--- config.mk ---
export PLATFORM = ihp-sg13g2
export DESIGN_NAME = gray_counter
export DESIGN_NICKNAME = d
export VERILOG_FILES = /design/src/rtl/gray_pkg.sv /design/src/rtl/gray_to_bin.sv /design/src/rtl/gray_counter.sv
export SDC_FILE = /design/constraint.sdc
export NUM_CORES = 1
export LEC_CHECK = 0
export ABC_CLOCK_PERIOD_IN_PS = 2400
export BUFFER_PORTS_ARGS = -buffer_cell sg13g2_buf_2
export CORE_MARGIN = 18
export CORE_UTILIZATION = 45
export DETAILED_ROUTE_END_ITERATION = 7
export HOLD_SLACK_MARGIN = 0.15
export PLACE_DENSITY = 0.69
export SLEW_MARGIN = 5
export SYNTH_ARGS = -nofsm -noshare
export SYNTH_HDL_FRONTEND = slang
export SYNTH_SLANG_ARGS = --single-unit
--- constraint.sdc ---
create_clock -name clk -period 2.4 [get_ports clk]
set_input_delay 0.12 -clock clk [delete_from_list [all_inputs] [get_ports clk]]
set_output_delay 0.12 -clock clk [all_outputs]
set_load 0.02 [all_outputs]
--- src/rtl/gray_pkg.sv ---
// Shared Gray-code helpers used by the counter and the async FIFO pointer logic.
package gray_pkg;

    localparam int unsigned GRAY_MAX_W = 32;

    typedef enum logic {
        DIR_DOWN = 1'b0,
        DIR_UP   = 1'b1
    } dir_e;

    // Binary to Gray at the widest supported width; callers truncate to their width.
    function automatic logic [GRAY_MAX_W-1:0] bin2gray(input logic [GRAY_MAX_W-1:0] b);
        return b ^ (b >> 1);
    endfunction

endpackage : gray_pkg

--- src/rtl/gray_to_bin.sv ---
// Combinational Gray-to-binary decoder: bit i is the XOR of all Gray bits at or above i.
module gray_to_bin #(
    parameter int unsigned WIDTH = 8
) (
    input  logic [WIDTH-1:0] gray_i,
    output logic [WIDTH-1:0] bin_o
);

    // Each output bit is an independent reduction, so no chained dependency inside a process.
    for (genvar i = 0; i < WIDTH; i++) begin : g_bit
        assign bin_o[i] = ^gray_i[WIDTH-1:i];
    end

endmodule : gray_to_bin

--- src/rtl/gray_counter.sv ---
// Registered up/down Gray counter with binary/Gray parallel load and wrap or saturate ends.
module gray_counter
    import gray_pkg::*;
#(
    parameter int unsigned WIDTH     = 8,
    parameter int unsigned RESET_VAL = 0,
    parameter bit          WRAP      = 1'b1
) (
    input  logic             clk,
    input  logic             rst,
    input  logic             en,
    input  logic             up,
    input  logic             load,
    input  logic             load_is_gray,
    input  logic [WIDTH-1:0] load_val,
    output logic [WIDTH-1:0] gray_out,
    output logic [WIDTH-1:0] bin_out,
    output logic             at_max,
    output logic             at_min,
    output logic             wrapped
);

    localparam logic [WIDTH-1:0] ALL_ONES = '1;
    localparam logic [WIDTH-1:0] RST_BIN  = WIDTH'(RESET_VAL);
    localparam logic [WIDTH-1:0] RST_GRAY = WIDTH'(bin2gray(GRAY_MAX_W'(RST_BIN)));

    logic [WIDTH-1:0] b_q, b_d;
    logic [WIDTH-1:0] gray_q, gray_d;
    logic             at_max_q, at_max_d;
    logic             at_min_q, at_min_d;
    logic             wrapped_q, wrapped_d;
    logic [WIDTH-1:0] load_bin;

    gray_to_bin #(
        .WIDTH (WIDTH)
    ) u_load_dec (
        .gray_i (load_val),
        .bin_o  (load_bin)
    );

    // Next count: load beats step beats hold; ends either wrap (with a pulse) or saturate.
    always_comb begin
        b_d       = b_q;
        wrapped_d = 1'b0;
        if (load) begin
            b_d = load_is_gray ? load_bin : load_val;
        end else if (en) begin
            if (dir_e'(up) == DIR_UP) begin
                if (b_q == ALL_ONES) begin
                    if (WRAP) begin
                        b_d       = '0;
                        wrapped_d = 1'b1;
                    end
                end else begin
                    b_d = b_q + WIDTH'(1);
                end
            end else begin
                if (b_q == '0) begin
                    if (WRAP) begin
                        b_d       = ALL_ONES;
                        wrapped_d = 1'b1;
                    end
                end else begin
                    b_d = b_q - WIDTH'(1);
                end
            end
        end
        // Gray is encoded from the next value so the flop output never passes through a decode.
        gray_d   = WIDTH'(bin2gray(GRAY_MAX_W'(b_d)));
        at_max_d = (b_d == ALL_ONES);
        at_min_d = (b_d == '0);
    end

    // All visible state updates on one edge; reset overrides load and step.
    always_ff @(posedge clk) begin
        if (rst) begin
            b_q       <= RST_BIN;
            gray_q    <= RST_GRAY;
            at_max_q  <= (RST_BIN == ALL_ONES);
            at_min_q  <= (RST_BIN == '0);
            wrapped_q <= 1'b0;
        end else begin
            b_q       <= b_d;
            gray_q    <= gray_d;
            at_max_q  <= at_max_d;
            at_min_q  <= at_min_d;
            wrapped_q <= wrapped_d;
        end
    end

    assign bin_out  = b_q;
    assign gray_out = gray_q;
    assign at_max   = at_max_q;
    assign at_min   = at_min_q;
    assign wrapped  = wrapped_q;

endmodule : gray_counter

Word level (Yosys, flattened, before mapping)
Index checks and enable logic that the tools add are counted.
{"block": "totals", "reg_bits": 19, "output_inout_bits": 19, "elab_cells": 30}
{"block": "classes", "addsub": 2, "eq_ne": 2, "muxes": 9, "bitwise": 2, "reduce_logical": 10}
{"op": "two-way mux 8 bit", "n": 5}
{"op": "equality test 8 bit (second input constant)", "n": 2}
{"op": "logical NOT 8 bit", "n": 2}
{"op": "adder 8 x 1 -> 8 bit (second input constant)", "n": 1}
{"op": "XOR reduction 8 bit", "n": 1}
{"op": "subtractor 8 x 1 -> 8 bit (second input constant)", "n": 1}
{"op": "XOR 8 x 7 -> 8 bit", "n": 1}
{"op": "two-way mux 7 bit", "n": 1}
{"op": "XOR reduction 7 bit", "n": 1}
{"op": "XOR reduction 6 bit", "n": 1}
{"op": "XOR reduction 5 bit", "n": 1}
{"op": "XOR reduction 4 bit", "n": 1}
{"op": "two-way mux 1 bit", "n": 3}
{"op": "OR reduction 3 bit", "n": 1}
{"op": "XOR reduction 3 bit", "n": 1}
{"op": "XOR reduction 2 bit", "n": 1}
{"op": "NOT 1 bit", "n": 1}

Logic depth before layout (Yosys ltp)
{"block": "depth", "word_depth": 6, "mapped_depth": 8}

Cells and area by module
A second synthesis with hierarchy kept.
{"block": "hier_totals", "hier_cells": 144, "hier_area_um2": 2286.0}
{"module": "gray_counter", "n_inst": 1, "cells_per_inst": 129, "area_each_um2": 2093.7, "seq_area_each_um2": 881.8}
{"module": "gray_to_bin", "n_inst": 1, "cells_per_inst": 15, "area_each_um2": 192.3, "seq_area_each_um2": 0.0}

Worst setup path after synthesis
OpenSTA, ideal clock, no wires.
{"block": "synth_path", "path_type": "reg-to-reg", "startpoint": "reg b_q[0] (netlist: bin_out[0])", "endpoint": "reg at_max_q (netlist: at_max)", "t_arrival_ns": 1.275, "t_required_ns": 2.272, "path_slack_ns": 0.997, "stages_incl_launch_ff": 8, "path_buffers": 0, "synth_period_minus_slack_ns": 1.403, "path_cell_list": "dfrbpq_1 and4_1 and4_1 o21ai_1 xor2_1 o21ai_1 nand3_1 nor3_2"}
{"block": "synth_via", "elab_chain_len": 6}
{"element": "start: declaration", "line": "gray_counter.sv:27", "text": "logic [WIDTH-1:0] b_q, b_d;"}
{"element": "start signal: assignment", "line": "gray_counter.sv:77", "text": "b_q <= RST_BIN;"}
{"element": "start signal: assignment", "line": "gray_counter.sv:83", "text": "b_q <= b_d;"}
{"element": "subtractor 8 x 1 -> 8 bit (tied with other cells)", "line": "gray_counter.sv:64", "text": "b_d = b_q - WIDTH'(1);"}
{"element": "two-way mux 8 bit, on equally long branches", "line": "gray_counter.sv:58, gray_counter.sv:49"}
{"element": "two-way mux 8 bit", "line": "gray_counter.sv:48", "text": "if (dir_e'(up) == DIR_UP) begin"}
{"element": "two-way mux 8 bit (*)", "line": "gray_counter.sv:47", "text": "end else if (en) begin"}
{"element": "two-way mux 8 bit (*)", "line": "gray_counter.sv:45", "text": "if (load) begin"}
{"element": "equality test 8 bit (*)", "line": "gray_counter.sv:70", "text": "at_max_d = (b_d == ALL_ONES);"}
{"element": "end signal: assignment", "line": "gray_counter.sv:79", "text": "at_max_q <= (RST_BIN == ALL_ONES);"}
{"element": "end signal: assignment", "line": "gray_counter.sv:85", "text": "at_max_q <= at_max_d;"}
{"element": "end: declaration", "line": "gray_counter.sv:29", "text": "logic at_max_q, at_max_d;"}
Mark *: on every way between the ends. The rest lies on a longest branch, timed or not.
A chain may end at the register's enable or synchronous reset.

Worst setup path after layout
{"block": "layout_path", "startpoint": "reg b_q[0] (netlist: bin_out[0])", "endpoint": "reg at_min_q (netlist: at_min)"}
{"block": "layout_via", "elab_chain_len": 6}
{"element": "subtractor 8 x 1 -> 8 bit (tied with other cells)", "line": "gray_counter.sv:64"}
{"element": "two-way mux 8 bit, on equally long branches", "line": "gray_counter.sv:58, gray_counter.sv:49"}
{"element": "two-way mux 8 bit", "line": "gray_counter.sv:48"}
{"element": "two-way mux 8 bit (*)", "line": "gray_counter.sv:47"}
{"element": "two-way mux 8 bit (*)", "line": "gray_counter.sv:45"}
{"element": "logical NOT 8 bit (*)", "line": "gray_counter.sv:71", "text": "at_min_d = (b_d == '0);"}
{"element": "end signal: assignment", "line": "gray_counter.sv:80", "text": "at_min_q <= (RST_BIN == '0);"}
{"element": "end signal: assignment", "line": "gray_counter.sv:86", "text": "at_min_q <= at_min_d;"}
{"element": "end: declaration", "line": "gray_counter.sv:30", "text": "logic at_min_q, at_min_d;"}
Marks and branches as above.

==> impl_metrics.py <==
metrics = {
    "outcome": {
        "status": "completed",
    },
    "timing": {
        "period_needed_ns": 1.58,
        "fin_crit_sh_pct": 65.6,
        "drv_fanout": 0,
        "finClkSkew_ns": 0.00212,
        "fin_tns_setup_ns": 0,
        "setup_viol": 0,
        "grt_setup_unrepaired": "false",
        "slew_headroom_pct": 87.9,
        "maxSlewViolCount": 0,
        "holdWs_ns": 0.246,
        "final-hold-violation-count": 0,
        "fmax_mhz": 635,
        "tightestPinTransition_ns": 0.304,
    },
    "clocking": {
        "clk_latency_ns": 0.18,
        "post-cts-setup-buffers": 0,
        "cts_hold_buf": 1,
        "clkTransAtPathRegs_ns": 0.04,
        "cts_tree": "built",
        "cts_buffer_depth": 2,
        "clock-root-buffer": "buf_4",
        "numCtsBuffers": 5,
        "htreeDepth": 2,
        "cts_resized": 0,
        "cts_sinks": 18,
    },
    "synthesis": {
        "synth_top_area_share_pct": 39.3,
        "yosys.cell_types.count": 31,
        "ys_ff_latch": 18,
        "yosysMostFrequentCell": "xnor2_1",
        "synth_top_area_cell": "dfrbpq_1",
        "yosysWarnings": 1,
        "synth_commonest_cells": "xnor2_1 (20), dfrbpq_1 (18), nor2_1 (15)",
        "netlist_instances": 138,
        "syn-mean-instance-area_sq_um": 16.3,
        "ys.flop_type": "dfrbpq_1",
        "ys_top_cells_by_area": "dfrbpq_1 (39%), xnor2_1 (13%), nor2_1 (4.9%)",
        "yosysSeqAreaShare_pct": 39.3,
        "syn_area_sq_um": 2240,
    },
    "global_routing": {
        "grt_pass1_wl_um": 6200,
        "grt_overflow": 0,
        "first_global_vias": 984,
        "grt.total_usage_pct": 5.02,
        "antenna_found_initial": 0,
        "grt_max_degree": 9,
    },
    "placement": {
        "dpl.hpwl_um": 3330,
        "portBuffers": 32,
        "place_congestion": 0.489,
    },
    "power": {
        "power-per-cell-area_nw_per_um2": 307,
        "total_power_uw": 826,
        "ir_drop_v": 0.00143,
        "p_leak_nw": 140,
    },
    "die": {
        "coreArea_sq_um": 4770,
        "fp.dieW_um": 107,
        "io_pins": 33,
        "num_rows": 18,
        "taps": 0,
        "die_y_um": 107,
        "die_area_sq_um": 11400,
        "floorplan.initialDensity_pct": 47.0,
    },
    "drt": {
        "routedWlPerCell_um": 20.8,
        "via_per_inst": 5.21,
        "drt_iter0_markers": 119,
        "wl_um": 4010,
        "drc_errors": 0,
        "ant_nets": 0,
        "vias": 1006,
        "dr.pass1.iters": 4,
    },
    "job": {
        "cap_violations": 0,
    },
    "worst_setup_path": {
        "start_kind": "flip-flop",
        "reg2reg_slack_ns": 0.82,
        "worstPathCellList": "nor4_2 -> a22oi_1 -> nand2b_1 -> a221oi_1 -> inv_1 -> nor4_1 -> a21o_1",
        "critPathKind": "reg2reg",
        "path_max_fanout": 7,
        "worstPathRequired_ns": 2.47,
        "cp_data_arrival_time_ns": 1.64,
        "slowest_stage": "nor4_2",
        "endpoint_kind": "flip-flop",
        "critPathMaxStageDelay_ns": 0.31,
    },
    "cells_and_area": {
        "nets": 207,
        "n_antenna_cell": 0,
        "final_core_util_pct": 56.4,
        "drive_above_1_share_pct": 22.8,
        "syn2layout_area_growth_pct": 19.8,
    },
    "min_path": {
        "hp-class": "in2reg",
    },
}
state kept, by name, summed over array words and instances (netlist names):
| register | flops |
|---|---|
| at_max | 1 |
| at_min | 1 |
| bin_out | 8 |
| gray_out | 7 |
| wrapped | 1 |
logic make-up after synthesis:
logic type / synth area share [%]
buffers and inverters: 5.66
xor gates and xnor gates: 17.5
muxes: 2.59
and+or+nand+nor: 28.3
other: 0.324
DFF: 39.3
AOI/OAI and AO/OA: 6.31
cell usage in the layout, fill, tap and decap left out, types with 4 or more instances in the layout:
cell type and instances:
a21oi_1 6, buf_4 5, buf_2 32, dfrbpq_1 18, nand3_1 4, inv_1 6
nand2_1 9, buf_1 5, nor2b_1 8, xor2_1 7, tiehi 18, nor4_1 4
xnor2_1 20, nor2_1 15
path summary, 6_finish.rpt:
| check | start | endpoint | cells after the start |
|---|---|---|---|
| min reg2reg | bin_out[7] | wrapped | 2 |
| max | bin_out[0] | at_min | 7 |
| max reg2reg | bin_out[0] | at_min | 7 |
| min | en | wrapped | 3 |
worst max-delay path, delay by kind of cell, from the launching register on:
family	cells	cell delay (ns)
flip-flops	1	0.24
AND/OR/NAND/NOR	3	0.60
buffers and inverters	1	0.13
AO/OA/AOI/OAI	3	0.49
through the flow:
step                setup slack (ns)  std cells  cell area, sq um
floorplan                      0.997        155              2370
global placement               0.905        185              2590
detailed placement             0.867        185              2590
CTS                            0.848        193              2690
global route                   0.698        193              2690
finish                         0.825        193              2690
per-layer routing:
| metal | vias to the layer above | wire length, um | track usage [%] |
|---|---|---|---|
| Metal1 | 570 | - | - |
| Metal2 | 421 | 2340 | 13.4 |
| Metal3 | 15 | 1600 | 7.45 |
| Metal4 | 0 | 71 | 0 |
| Metal5 | - | 0 | 0 |
power breakdown:
part	switching [mW]	internal, mW	total, mW
registers	0.0192	0.454	0.473
clock network	0.0650	0.0789	0.144
logic	0.113	0.0958	0.209
area by class of cell:
type / instances / area, sq um
clock buffer: 5 / 72.6
clock inverter: 2 / 10.9
fill: 277 / 2080
inverter: 4 / 21.8
multi-input combinational: 108 / 1230
sequential: 18 / 882
tie: 18 / 131
timing repair buffer: 38 / 343
Power figures use the tool's default switching activity.
